==> config.mk <==
export PLATFORM = asap7
export DESIGN_NAME = zbt_port_arbiter
export DESIGN_NICKNAME = d
export VERILOG_FILES = /design/src/rtl/zbt_pkg.sv /design/src/rtl/zbt_rr_arb2.sv /design/src/rtl/zbt_port_arbiter.sv
export SDC_FILE = /design/constraint.sdc
export NUM_CORES = 1
export LEC_CHECK = 0
export ABC_AREA = 1
export BUFFER_PORTS_ARGS = -buffer_cell BUFx2_ASAP7_75t_R
export CAP_MARGIN = 15
export CORE_MARGIN = 1
export CORE_UTILIZATION = 50
export CORNER = WC
export CTS_BUF_LIST = BUFx16f_ASAP7_75t_R
export DETAILED_ROUTE_END_ITERATION = 6
export MAX_ROUTING_LAYER = M5
export PLACE_DENSITY = 0.78
export SLEW_MARGIN = 25
export SYNTH_ARGS = -nofsm -noshare
export SYNTH_HDL_FRONTEND = slang
export SYNTH_SLANG_ARGS = --single-unit
==> constraint.sdc <==
# times in ps, capacitances in fF
create_clock -name clk -period 455 [get_ports clk]
set_input_delay 91 -clock clk [delete_from_list [all_inputs] [get_ports clk]]
set_output_delay 91 -clock clk [all_outputs]
set_load 2 [all_outputs]
==> src/rtl/zbt_pkg.sv <==
// Shared widths, pipeline depth and encodings for the ZBT port arbiter.
package zbt_pkg;

  localparam int ADDR_W  = 19;
  localparam int DATA_W  = 36;
  // Cycles between the address phase and the data phase of a ZBT access.
  localparam int ZBT_LAT = 2;

  typedef enum logic {
    IDLE  = 1'b0,
    CLEAR = 1'b1
  } state_e;

  typedef enum logic [1:0] {
    OP_NOP = 2'd0,
    OP_RD  = 2'd1,
    OP_WR  = 2'd2
  } op_e;

endpackage

==> src/rtl/zbt_rr_arb2.sv <==
// Two-way round-robin arbiter; the requester granted last loses the next tie.
module zbt_rr_arb2 (
  input  logic       clk,
  input  logic       reset,
  input  logic [1:0] req_i,
  input  logic       en_i,
  output logic [1:0] gnt_o
);

  // prio_q low favours requester 0 on a tie.
  logic prio_q;

  always_comb begin
    gnt_o = 2'b00;
    if (en_i) begin
      case (req_i)
        2'b01:   gnt_o = 2'b01;
        2'b10:   gnt_o = 2'b10;
        2'b11:   gnt_o = prio_q ? 2'b10 : 2'b01;
        default: gnt_o = 2'b00;
      endcase
    end
  end

  always_ff @(posedge clk or negedge reset) begin
    if (!reset) begin
      prio_q <= 1'b0;
    end else if (|gnt_o) begin
      prio_q <= gnt_o[0];
    end
  end

endmodule

==> src/rtl/zbt_port_arbiter.sv <==
// Shares one ZBT SRAM between a point writer and a readback engine, hides the
// pipelined data phase, and provides a self-timed clear sweep.
module zbt_port_arbiter
  import zbt_pkg::*;
#(
  parameter logic [ADDR_W-1:0] ADDR_LIMIT = 19'd524287
) (
  input  logic              clk,
  input  logic              reset,
  input  logic              wr_req,
  input  logic [ADDR_W-1:0] wr_addr,
  input  logic [DATA_W-1:0] wr_data,
  output logic              wr_ack,
  input  logic              rd_req,
  input  logic [ADDR_W-1:0] rd_addr,
  output logic              rd_ack,
  output logic [DATA_W-1:0] rd_data,
  output logic              rd_valid,
  input  logic              clear_start,
  output logic              busy,
  output logic              overflow,
  output logic [ADDR_W-1:0] max_addr,
  output logic [ADDR_W-1:0] ram_addr,
  output logic              ram_we_b,
  output logic [DATA_W-1:0] ram_data_out,
  output logic              ram_data_oe,
  input  logic [DATA_W-1:0] ram_data_in
);

  state_e            state_q, state_d;
  logic [ADDR_W-1:0] clr_addr_q, clr_addr_d;
  logic [ADDR_W-1:0] max_addr_q;
  logic              overflow_q;
  logic [ADDR_W-1:0] ram_addr_q;
  logic              ram_we_b_q;
  logic [DATA_W-1:0] ram_data_out_q;
  logic              ram_data_oe_q;
  logic [DATA_W-1:0] rd_data_q;
  logic              rd_valid_q;
  op_e               op_pipe_q   [ZBT_LAT+1];
  logic [DATA_W-1:0] data_pipe_q [ZBT_LAT];

  logic [1:0]        gnt;
  logic              arb_en;
  logic              clear_go;
  logic              wr_over;
  op_e               issue_op;
  logic [ADDR_W-1:0] issue_addr;
  logic [DATA_W-1:0] issue_data;

  // Widened compare so the check stays meaningful when the limit is all-ones.
  assign wr_over  = {1'b0, wr_addr} > {1'b0, ADDR_LIMIT};
  assign clear_go = (state_q == IDLE) && clear_start;
  assign arb_en   = (state_q == IDLE) && !clear_start;

  zbt_rr_arb2 u_arb (
    .clk   (clk),
    .reset (reset),
    .req_i ({rd_req, wr_req}),
    .en_i  (arb_en),
    .gnt_o (gnt)
  );

  always_comb begin
    state_d    = state_q;
    clr_addr_d = clr_addr_q;
    issue_op   = OP_NOP;
    issue_addr = ram_addr_q;
    issue_data = '0;
    case (state_q)
      IDLE: begin
        if (clear_go) begin
          state_d    = CLEAR;
          clr_addr_d = '0;
        end else if (gnt[0] && !wr_over) begin
          issue_op   = OP_WR;
          issue_addr = wr_addr;
          issue_data = wr_data;
        end else if (gnt[1]) begin
          issue_op   = OP_RD;
          issue_addr = rd_addr;
        end
      end
      CLEAR: begin
        issue_op   = OP_WR;
        issue_addr = clr_addr_q;
        if (clr_addr_q == ADDR_LIMIT) begin
          state_d = IDLE;
        end else begin
          clr_addr_d = clr_addr_q + 1'b1;
        end
      end
      default: state_d = IDLE;
    endcase
  end

  always_ff @(posedge clk or negedge reset) begin
    if (!reset) begin
      state_q    <= IDLE;
      clr_addr_q <= '0;
      max_addr_q <= '0;
      overflow_q <= 1'b0;
    end else begin
      state_q    <= state_d;
      clr_addr_q <= clr_addr_d;
      if (clear_go) begin
        max_addr_q <= '0;
        overflow_q <= 1'b0;
      end else if (gnt[0]) begin
        if (wr_over) begin
          overflow_q <= 1'b1;
        end else if (wr_addr > max_addr_q) begin
          max_addr_q <= wr_addr;
        end
      end
    end
  end

  // Address phase, then the op type rides a shift register to its data phase.
  always_ff @(posedge clk or negedge reset) begin
    if (!reset) begin
      ram_addr_q     <= '0;
      ram_we_b_q     <= 1'b1;
      ram_data_out_q <= '0;
      ram_data_oe_q  <= 1'b0;
      rd_data_q      <= '0;
      rd_valid_q     <= 1'b0;
      for (int i = 0; i <= ZBT_LAT; i++) op_pipe_q[i] <= OP_NOP;
      for (int i = 0; i < ZBT_LAT; i++) data_pipe_q[i] <= '0;
    end else begin
      ram_addr_q     <= issue_addr;
      ram_we_b_q     <= (issue_op != OP_WR);
      op_pipe_q[0]   <= issue_op;
      data_pipe_q[0] <= issue_data;
      for (int i = 1; i <= ZBT_LAT; i++) op_pipe_q[i] <= op_pipe_q[i-1];
      for (int i = 1; i < ZBT_LAT; i++) data_pipe_q[i] <= data_pipe_q[i-1];
      ram_data_oe_q  <= (op_pipe_q[ZBT_LAT-1] == OP_WR);
      ram_data_out_q <= (op_pipe_q[ZBT_LAT-1] == OP_WR) ? data_pipe_q[ZBT_LAT-1] : '0;
      rd_valid_q     <= (op_pipe_q[ZBT_LAT] == OP_RD);
      if (op_pipe_q[ZBT_LAT] == OP_RD) begin
        rd_data_q <= ram_data_in;
      end
    end
  end

  assign wr_ack       = gnt[0];
  assign rd_ack       = gnt[1];
  assign busy         = (state_q == CLEAR);
  assign overflow     = overflow_q;
  assign max_addr     = max_addr_q;
  assign ram_addr     = ram_addr_q;
  assign ram_we_b     = ram_we_b_q;
  assign ram_data_out = ram_data_out_q;
  assign ram_data_oe  = ram_data_oe_q;
  assign rd_data      = rd_data_q;
  assign rd_valid     = rd_valid_q;

endmodule

Word-level counts from Yosys, hierarchy flattened
Cells that the tools add are included.
{ "totals": {"ff_bits": 213, "input_bits": 115} }
{ "classes": {"add_sub_neg": 1, "n_lt_le_gt_ge": 1, "eq_ne": 11, "n_mux": 25, "n_bitwise": 1, "reduce_logical": 9} }
{ "op_table": {"columns": ["operator", "count"], "rows": [
  ["$mux W19", 8],
  ["$mux W36", 4],
  ["$pmux W19 S2", 2],
  ["$add A19 B1 Y19 const B", 1],
  ["$eq A19 B19 Y1 const B", 1],
  ["$gt A19 B19 Y1", 1],
  ["$mux W2", 4],
  ["$ne A2 B2 Y1 const B", 4],
  ["$eq A2 B2 Y1 const B", 3],
  ["$pmux W2 S3", 1],
  ["$reduce_and A2 Y1", 3],
  ["$eq A2 B1 Y1 const B", 2],
  ["$mux W1", 4],
  ["$pmux W2 S2", 1],
  ["$reduce_bool A2 Y1", 2],
  ["$ne A3 B2 Y1 const B", 1],
  ["$logic_and A1 B1 Y1", 2],
  ["$pmux W1 S2", 1],
  ["$reduce_or A2 Y1", 1],
  ["$logic_not A1 Y1", 1],
  ["$not A1 Y1", 1]
]} }

Depth between registers and ports, before layout
Gate-level depths: netlist of the first run.
{ "depth": {"ltp_word": 8, "depth_mapped": 13} }

By module
Synthesis of the first run repeated with hierarchy kept, for this count alone.
{ "hier_totals": {"hier_cells": 997, "area_unflattened_um2": 145.508} }
{ "by_module_without_submodules": {"columns": ["module", "n_inst", "cells_each", "area_each_um2", "seq_area_each_um2"], "rows": [
  ["zbt_port_arbiter", 1, 986, 144.152, 79.986],
  ["zbt_rr_arb2", 1, 11, 1.356, 0.379]
]} }

Worst setup path before layout of the first run
OpenSTA, ideal clock, no wires.
{ "synth_timing": {"path_type": "register -> register", "startpoint": "register max_addr_q[15] (netlist: max_addr[15])", "endpoint": "register max_addr_q[16] (netlist: max_addr[16])", "t_arrival_ps": 435.8, "t_required_ps": 414.0, "path_slack_ps": -21.9, "stages_incl_launch_ff": 14, "path_buffers": 2, "period_less_slack_ps": 476.9, "cell_sequence": "DFFASRHQNx1 -> NAND2x1 -> NAND2x2 -> INVx2 -> NAND2x2 -> NOR2x2 -> NAND2x2 -> AOI21x1 -> INVx2 -> AOI21x1 -> BUFx6f -> BUFx12f -> NAND2x1 -> OAI21x1"} }
{ "synth_between": {"elab_chain_cells": 3} }
{ "synth_lines": {"columns": ["item", "line_no", "rtl"], "rows": [
  ["from (decl)", "zbt_port_arbiter.sv:32", "logic [ADDR_W-1:0] max_addr_q;"],
  ["from (signal assigned)", "zbt_port_arbiter.sv:113", "max_addr_q <= wr_addr;"],
  ["$gt A19 B19 Y1", "zbt_port_arbiter.sv:112", "end else if (wr_addr > max_addr_q) begin"],
  ["$reduce_bool A2 Y1 (no source line)", null, null],
  ["$reduce_and A2 Y1 (no source line)", null, null]
]} }
Every way passes these cells.
A chain may end at the register's enable or synchronous reset.

Final worst setup path of the first run
{ "layout_timing": {"startpoint": "register max_addr_q[15] (netlist: max_addr[15])", "endpoint": "register max_addr_q[1] (netlist: max_addr[1])"} }
The elaborated chain is that of the path after synthesis.

==> flow_summary.ini, run 1 <==
[power_and_ir_drop]
p_per_area_mw_per_mm2 = 6363
swShare_pct = 35.06
vdd_drop_max_uv = 3338
pwr-share-seq_pct = 37.1
switching_power_mw = 0.4080
p_clk_share_pct = 29.4
power.internal_mw = 0.7537
power_mw = 1.164
comb_power_share_pct = 33.5
p_leak_nw = 1879

[worst_setup_path]
r2r-end = max_addr[1]$_DFFE_PN0P_
end_kind = flip-flop
reg2reg_depth = 12
setup.worst_path.class = reg2reg
critPathRequiredTime_ps = 514
rrSetupSlack_ps = 3
critPathMaxFanout = 10
crit_arrival_ps = 510
r2r-start = max_addr[15]$_DFFE_PN0P_
critPathLaunch = max_addr[15]$_DFFE_PN0P_
start_kind = flip-flop
critPathCapture = max_addr[1]$_DFFE_PN0P_

[logic_synthesis]
synthArstFlopShare_pct = 100.0
synth_cells = 971
yosysSeqAreaShare_pct = 55.58
yosys.area.top_type = DFFASRHQNx1
ys.flop_type = DFFASRHQNx1
yosysWarnings = 1
synthTopCellsByArea = DFFASRHQNx1, INVx1, OAI21x1, NOR2x1, NAND2x1
synth_area_um2 = 144.6
synthMostInstantiatedCell = INVx1
postSynthRegisterBits = 212
avgSynthCellArea_um2 = 0.1489
synth_cell_type_count = 33
synthTopCellsByCount = INVx1, DFFASRHQNx1, NOR2x1, NAND2x1, OAI21x1
synth_top_area_share_pct = 55.58

[floorplanning]
initial_core_util_pct = 50.95
die_w_um = 19.01
ios = 232
die_h_um = 19.01
die-area_um2 = 361.2
rows = 62
coreArea_um2 = 283.8

[routing]
dr.pass1.iters = 4
wl_per_cell_um = 1.778
first_iter_violations = 241
wirelength_um = 2824
ant_nets = 0
drc = 0
vias = 9532
dr_wl_m3_um = 1376
wl_m2_um = 959
route.m4.wl_um = 364
viasPerCell = 6.003

[placed_design]
place_congestion = 0.6046
placed_area_um2 = 175.6
dp.cells = 1555
portBuffers = 230
hpwl_um = 2213
post-place-ws_ps = -5.076

[sta]
clock.fmax_mhz = 2213
hold_viol = 0
max-slew-margin-rel_pct = 36.30
fin_ws_ps = 3.191
grt_setup_unrepaired = true
finalSetupViolCount = 0
finalMaxSlewViolations = 0
finClkSkew_ps = 9.905
layout_min_cycle_time_ps = 451.8
timing.hold.ws_ps = 18.43
tns_ps = 0
fin_crit_sh_pct = 99.30
tightest_slew_ps = 203.8

[final_layout]
final_cells = 1588
drive_gt1_share_pct = 32.45
syn_to_final_growth_pct = 26.47
fin_area_um2 = 182.9
finish.utilization_pct = 64.43
nets = 1571
antenna_cells = 0
fillers = 1460

[worst_hold_path]
min_path_type = in2reg

[global_routing]
grtUsageTotal_pct = 12.35
globalRouteOverflowTotal = 0
grt_pass1_vias = 8945
grt_first_pass_wirelength_um = 4474
grt_max_degree = 57

[clocking]
cts.sinks = 212
insertion_delay_ps = 94
htree_levels = 1
clock_path_buffers = 3
numCtsBuffers = 14
cts.clk_slew.worst_paths_ps = 22
cts_tree = done
clock-root-buffer = BUFx16f

[job]
drv_cap = 0

[status]
outcome = finished clean
==> layout make-up <==
cell class	instances	area [um2]	share of cell area, %
inverter	227	10.15	5.549
tie	213	9.317	5.094
tap	124	3.616	1.977
sequential	212	80.37	43.94
multi-input combinational	481	49.47	27.05
clock inverter	9	1.196	0.6538
timing repair buffer	307	23.95	13.10
clock buffer	15	4.811	2.631
==> critical path, cell delays in order (launching register included) <==
cell	delay (ps)
DFFASRHQNx1	110
NAND2x1	49
NAND2x2	23
INVx2	17
NAND2x2	15
NOR2x2	21
NAND2x2	23
AOI21x1	34
INVx2	17
AOI21x1	28
BUFx6f	43
NAND2x1	20
OAI21x1	13
==> worst min path at each step <==
stage / slack (ps) / start / depth (start not counted) / endpoint
6_report: 18 / wr_req / 2 / op_pipe_q[4]$_DFF_PN0_
5_1_grt: 16 / wr_req / 2 / op_pipe_q[4]$_DFF_PN0_
4_1_cts: 1 / reset / 1 / clr_addr_q[3]$_DFFE_PN0P_
3_5_place_dp: 68 / data_pipe_q[49]$_DFF_PN0_ / 1 / data_pipe_q[13]$_DFF_PN0_
3_3_place_gp: 67 / data_pipe_q[58]$_DFF_PN0_ / 1 / data_pipe_q[22]$_DFF_PN0_
2_1_floorplan: 48 / reset / 0 / ram_we_b$_DFF_PN1_
==> sequential cells by signal, summed over array words and instances, names as in the netlist <==
| name | flops |
|---|---|
| busy | 1 |
| clr_addr_q | 19 |
| data_pipe_q | 72 |
| max_addr | 19 |
| op_pipe_q | 6 |
| ram_addr | 19 |
| ram_data_oe | 1 |
| ram_data_out | 36 |
| ram_we_b | 1 |
| rd_data | 36 |
| rd_valid | 1 |
| u_arb.prio_q | 1 |
==> power groups by stage <==
stage	Clock, mW	Combinational, mW	Sequential (mW)
global route	0.358	0.411	0.436
detailed placement	0	0.389	0.438
global placement	0	0.384	0.437
finish	0.342	0.390	0.432
floorplan	0	0.271	0.439
CTS	0.346	0.391	0.432
==> layout by cell type (no fill, tap or decap), drive strengths merged <==
cell       instances
AND2              48
AND3              40
AND4               3
AND5               1
AO21              55
AOI21             18
AOI22              8
BUF              322
CKINVDC            2
DFFASRHQN        212
INV              234
NAND2             71
NAND3              5
NOR2              84
NOR3               3
OA21              38
OA22              12
OAI21             61
OAI22              2
OR3                8
TIEHI            212
TIELO              1
XNOR2             10
XOR2              14
==> kinds of logic after synthesis <==
family                    Yosys count  synth area share [%]
DFF                               212                 55.58
other                               2               0.06050
buffers and inverters             276                 10.20
xor gates and xnor gates           24                 2.662
and+or+nand+nor                   263                 16.90
AOI/OAI and AO/OA                 194                 14.60
==> layer usage <==
layer | vias to the layer above | global-route usage (%) | part of all wire, %
M2 | 5105 | 21.44 | 34
M4 | 118 | 2.675 | 13
M3 | 630 | 19.70 | 49
M6 | 0 | - | 0
M5 | 0 | 2.593 | 4.4
M7 | - | - | 0
M1 | 3679 | - | -
==> what timing repair did <==
| action | 4_1_cts | 5_1_grt |
|---|---|---|
| hold endpoints to repair | 0 | 6 |
| endpoints found under the setup margin | 2 | 38 |
| setup buffers | 5 | 2 |
| hold buffers | 0 | 1 |
| resized for setup | 8 | 12 |
| cloned | 1 | 0 |
| pin swaps | 1 | 0 |
No activity file was read; power rests on OpenSTA's default activity.
==> inputs of run 2 (changes only) <==
BUFFER_PORTS_ARGS = default   (was -buffer_cell BUFx2_ASAP7_75t_R)
DONT_BUFFER_PORTS = 1   (was default)
PLACE_DENSITY = 0.7   (was 0.78)
==> run 2 against run 1 <==
Against the previous run:
- the run now ends with negative hold slack unresolved
- clock-buffer cell count is 2 lower
- setup slack gained 6.0 ps
- first-iteration DRC count up 38%
- worst hold slack worse by 21 ps
- power decreased by 7.6%
- global-route usage shrank 0.69 points
- fmax is 1.4% higher
==> flow_summary.ini, run 2 (synthesis gave the netlist of run 1 again) <==
[status]
outcome = finished, violations left
violations = negative hold slack

[final_layout]
finish.utilization_pct = 58.88
final_cell_mix = INVx1, DFFASRHQNx1, TIEHIx1
syn_to_final_growth_pct = 15.57
largest_reg_flops = 72
antenna_cells = 0
final_common_cell = INVx1
drive_gt1_share_pct = 22.16
regMostFlops = data_pipe_q
nets = 1376

[routing]
wl_per_cell_um = 1.969
wirelength_um = 2741
viasPerCell = 6.402
ant_nets = 0
wl_m2_um = 954
vias = 8912
dr_wl_m3_um = 1322
route.m4.wl_um = 328
first_iter_violations = 333
dr.pass1.iters = 3
drc = 0

[floorplanning]
die-area_um2 = 361.2
ios = 232
initial_core_util_pct = 50.95
die_h_um = 19.01
coreArea_um2 = 283.8
rows = 62
die_w_um = 19.01

[sta]
fin_crit_sh_pct = 97.97
clock.fmax_mhz = 2243
max-slew-margin-rel_pct = 23.88
grt_setup_unrepaired = true
finClkSkew_ps = 8.567
finalMaxSlewViolations = 0
layout_min_cycle_time_ps = 445.8
hold_viol = 1
finalSetupViolCount = 0
timing.hold.ws_ps = -2.975
tightest_slew_ps = 243.6

[worst_setup_path]
cp_top_family = simple AND/OR/NAND/NOR gates
start_kind = flip-flop
critPathSlowestCell = DFFASRHQNx1
crit_arrival_ps = 505
slowest_delay_ps = 108
end_kind = flip-flop
crit_buf_inv = 2
setup.worst_path.class = reg2reg
critPathRequiredTime_ps = 514
worstPathCellList = BUFx3, NOR2x2, NOR2x2, NAND2x2, NOR2x2, NAND2x2, AOI21x1, OAI21x1, NAND2x2, BUFx6f, OAI21x1
critPathMaxFanout = 8

[global_routing]
grt_max_degree = 213
use_m2_pct = 19.79
grt_pass1_vias = 8015
grt_use_m4_pct = 3.570
top_usage_layer = M2
globalRouteOverflowTotal = 0
grtUsageTotal_pct = 11.66
grt_first_pass_wirelength_um = 4193
grt_use_m3_pct = 17.74

[clocking]
insertion_delay_ps = 94
htree_levels = 1
cts.clk_slew.worst_paths_ps = 25
numCtsBuffers = 13
cts_tree = done
cts.sinks = 212
clock_path_buffers = 3
clock-root-buffer = BUFx16f

[worst_hold_path]
min_path_type = in2async

[power_and_ir_drop]
p_per_area_mw_per_mm2 = 6431
p_leak_nw = 1553
vdd_drop_max_uv = 3121
power_mw = 1.075

[placed_design]
hpwl_um = 2000
portBuffers = 0
place_congestion = 0.6259

[job]
drv_cap = 0
-- run 2: worst paths after layout --
path / depth (start not counted) / slack (ps) / end / start
max: 11 / 9 / max_addr[5]$_DFFE_PN0P_ / max_addr[16]$_DFFE_PN0P_
min: 1 / -3 / data_pipe_q[4]$_DFF_PN0_ / reset
max reg2reg: 11 / 9 / max_addr[5]$_DFFE_PN0P_ / max_addr[16]$_DFFE_PN0P_
min reg2reg: 1 / 63 / data_pipe_q[22]$_DFF_PN0_ / data_pipe_q[58]$_DFF_PN0_
max in group asynchronous: 1 / 309 / ram_we_b$_DFF_PN1_ / reset
min in group clk: 2 / 1 / max_addr[9]$_DFFE_PN0P_ / wr_addr[9]
-- run 2: area by class of cell --
type / instances / area [um2]
Fill cell: 1447 / 116.7
Sequential cell: 212 / 80.37
Multi-Input combinational cell: 481 / 49.53
Inverter: 227 / 10.12
Timing Repair Buffer: 113 / 9.346
Tie cell: 213 / 9.317
Clock buffer: 13 / 4.170
Tap cell: 124 / 3.616
Clock inverter: 9 / 0.6561
-- run 2: per-stage QoR --
step / TNS [ps] / std cells / cell area (um2) / setup slack [ps]
2_1_floorplan: -194.6 / 1182 / 153.8 / -16.53
3_3_place_gp: -9.308 / 1303 / 156.5 / -1.261
3_5_place_dp: -60.48 / 1303 / 156.5 / -5.118
4_1_cts: 0 / 1353 / 163.6 / 1.926
5_1_grt: -95.41 / 1392 / 167.1 / -11.62
6_report: 0 / 1392 / 167.1 / 9.233
-- run 2: timing repair --
action                     CTS  global route
setup buffers                5             1
pin swaps                    1             5
resized for setup            1             7
hold endpoints to repair   235           139
setup endpoints to repair   20            20
hold buffers                23            37
-- run 2: per-layer routing --
metal	up-vias	part of all wire, %
M3	562	48
M5	0	5.0
M6	0	0
M4	138	12
M1	3288	-
M2	4924	35
M7	-	0
-- run 2: power by group --
part           switching [mW]  internal, mW  leakage, nW
Sequential             0.0464         0.385          418
Clock                   0.147         0.160          101
Combinational           0.191         0.143         1030
==> inputs of run 3 (changes only) <==
ABC_AREA = default   (was 1)
CELL_PAD_IN_SITES_DETAIL_PLACEMENT = 1   (was default)
CELL_PAD_IN_SITES_GLOBAL_PLACEMENT = 2   (was default)
CORE_UTILIZATION = 38   (was 50)
PLACE_DENSITY = default   (was 0.7)
PLACE_DENSITY_LB_ADDON = 0.1   (was default)
RECOVER_POWER = 100   (was default)
==> run 3 against run 2 <==
Against the previous run:
- the run ends with max-capacitance violations, max-slew violations, negative setup slack unresolved
- critical path type unchanged
- critical endpoint is now max_addr[7]$_DFFE_PN0P_
- final area decreased by 4.2%
- highest routed layer unchanged
- via count is 4.6% lower
- die area increased by 20%
- largest power group is now clock
==> flow_summary.ini, run 3 <==
[status]
outcome = finished, violations left
violations = max-capacitance violations, max-slew violations, negative setup slack

[sta]
layout_min_cycle_time_ps = 484.6
timing.hold.ws_ps = 6.653
finClkSkew_ps = 7.679
max-slew-margin-rel_pct = -83.85
finalSetupViolCount = 25
hold_viol = 0
fin_ws_ps = -29.64
tns_ps = -574.4
grt_setup_unrepaired = true
finalMaxSlewViolations = 163
fin_crit_sh_pct = 106.5
tightest_slew_ps = 588.3
clock.fmax_mhz = 2063

[worst_hold_path]
holdPathEnd = rd_data[35]$_DFFE_PN0P_
hold-path-cell-count = 1
min_path_type = in2reg
hp-start = ram_data_in[35]

[worst_setup_path]
cp_top_family = simple AND/OR/NAND/NOR gates
critPathRequiredTime_ps = 538
slowest_delay_ps = 107
crit_arrival_ps = 567
start_kind = flip-flop
crit_top_cell = AO21x1
worstPathCellList = OA211x2, AO21x1, OR4x1, OR4x2, BUFx3, BUFx6f, AND4x1, AO21x1
rrSetupSlack_ps = -30
end_kind = flip-flop
r2r-end = max_addr[7]$_DFFE_PN0P_
setup.worst_path.class = reg2reg
reg2reg_depth = 8
critPathSlowestCell = DFFASRHQNx1
r2r-start = max_addr[10]$_DFFE_PN0P_
critPathMaxFanout = 10
crit_buf_inv = 2

[final_layout]
nets = 1293
multiInputGateArea_um2 = 43.08
syn_to_final_growth_pct = 18.77
largest_reg_flops = 72
final_cells = 1323
fin_area_um2 = 160.1
antenna_cells = 0
fillers = 2261
seqCellArea_um2 = 80.37
drive_gt1_share_pct = 20.00
final_cell_mix = DFFASRHQNx1, TIEHIx1, INVx1
regMostFlops = data_pipe_q

[routing]
vias = 8506
viasPerCell = 6.429
dr_wl_m3_um = 1379
first_iter_violations = 204
wirelength_um = 3005
drc = 0
ant_nets = 0
dr.pass1.iters = 4
route.m4.wl_um = 356
topRoutingLayerUsed = M5
wl_m2_um = 1075
wl_per_cell_um = 2.271

[floorplanning]
rows = 69
die_h_um = 20.83
die_w_um = 20.83
ios = 232
die-area_um2 = 434.0
coreArea_um2 = 350.1
initial_core_util_pct = 38.50

[logic_synthesis]
synth_cell_type_count = 36
postSynthRegisterBits = 212
ys.flop_type = DFFASRHQNx1
synth_area_um2 = 134.8
synth_cells = 882
synthTopCellsByCount = DFFASRHQNx1, INVx1, AO21x1, AND3x1, BUFx2
yosys.area.top_type = DFFASRHQNx1
synthMostInstantiatedCell = DFFASRHQNx1
yosysSeqAreaShare_pct = 59.63
synthArstFlopShare_pct = 100.0
avgSynthCellArea_um2 = 0.1528
synth_top_area_share_pct = 59.63
synthTopCellsByArea = DFFASRHQNx1, AO21x1, AND3x1, INVx1, NOR2x1
yosysWarnings = 1

[global_routing]
grtUsageTotal_pct = 10.73
globalRouteOverflowTotal = 0
grt_pass1_vias = 8221
grt_first_pass_wirelength_um = 4547
grt_max_degree = 213

[power_and_ir_drop]
power.internal_mw = 0.4539
pwr-share-seq_pct = 40.4
swShare_pct = 28.79
comb_power_share_pct = 6.5
p_leak_nw = 1588
p_per_area_mw_per_mm2 = 3996
power_mw = 0.6396
vdd_drop_max_uv = 2003
switching_power_mw = 0.1841
p_clk_share_pct = 53.1

[clocking]
clock-root-buffer = BUFx16f
cts.sinks = 212
cts.clk_slew.worst_paths_ps = 22
htree_levels = 1
clock_path_buffers = 3
numCtsBuffers = 14
insertion_delay_ps = 93
cts_tree = done

[placed_design]
placed_area_um2 = 150.3
hpwl_um = 2164
portBuffers = 0
dp.cells = 1250
place_congestion = 0.6264

[job]
drv_cap = 1
run 3: cell types whose count changed after synthesis, sizes merged, moves of 12 or more:
cell | before | now
AND2 | 48 | 28
INV | 227 | 179
NAND2 | 71 | 28
OAI21 | 61 | 10
OA22 | 12 | 0
AOI21 | 18 | 4
OA21 | 38 | 7
AND4 | 3 | 28
AND3 | 40 | 97
NOR2 | 84 | 41
AO21 | 55 | 108
OA211 | 0 | 24
run 3: power by group through the flow:
stage | registers, mW | logic [mW] | clock network (mW)
2_1_floorplan | 0.264 | 0.0257 | 0
3_3_place_gp | 0.264 | 0.0274 | 0
3_5_place_dp | 0.264 | 0.0274 | 0
4_1_cts | 0.258 | 0.0322 | 0.347
5_1_grt | 0.258 | 0.0451 | 0.359
6_report | 0.258 | 0.0418 | 0.340
run 3: per-stage QoR:
stage               setup WS, ps  utilization (%)
global placement          -37.53            42.95
global route              -41.32            45.72
detailed placement        -45.25            42.95
floorplan                 -65.46                -
CTS                       -27.71            45.44
finish                    -29.64            45.72
run 3: what timing repair did:
item / 4_1_cts / 5_1_grt
setup buffers: 4 / 6
resized for setup: 7 / 8
hold buffers: 36 / 2
cloned: 0 / 1
endpoints found under the hold margin: 247 / 4
pin swaps: 6 / 12
endpoints found under the setup margin: 25 / 30
run 3: how the worst max path moves through the flow:
stage	from	endpoint	slack [ps]	cells after the start
after floorplan	clr_addr_q[1]$_DFFE_PN0P_	clr_addr_q[14]$_DFFE_PN0P_	-65	7
after global placement	max_addr[10]$_DFFE_PN0P_	max_addr[14]$_DFFE_PN0P_	-38	7
after detailed placement	max_addr[10]$_DFFE_PN0P_	max_addr[8]$_DFFE_PN0P_	-45	7
after CTS	max_addr[9]$_DFFE_PN0P_	max_addr[2]$_DFFE_PN0P_	-28	7
after global routing	max_addr[9]$_DFFE_PN0P_	max_addr[16]$_DFFE_PN0P_	-41	7
final	max_addr[10]$_DFFE_PN0P_	max_addr[7]$_DFFE_PN0P_	-30	8
run 3: final cells by class:
| class | instances | area share [%] |
|---|---|---|
| inverter | 179 | 4.891 |
| tap | 138 | 2.514 |
| sequential | 212 | 50.20 |
| clock inverter | 8 | 0.5374 |
| timing repair buffer | 120 | 6.112 |
| tie | 213 | 5.820 |
| multi-input combinational | 438 | 26.91 |
| clock buffer | 15 | 3.006 |
run 3: logic make-up after synthesis:
logic type / count (synthesis) / share of synthesized area, %
adders and majority gates: 1 / 0.09736
AOI/OAI and AO/OA: 164 / 12.13
DFF: 212 / 59.63
and+or+nand+nor: 257 / 17.55
other: 2 / 0.06491
xor gates and xnor gates: 16 / 1.904
buffers and inverters: 230 / 8.633
run 3: routing by layer:
metal	track usage, %	vias up
M4	4.415	149
M5	2.971	0
M3	16.11	402
M7	-	-
M2	17.16	4763
M6	-	0
M1	-	3192
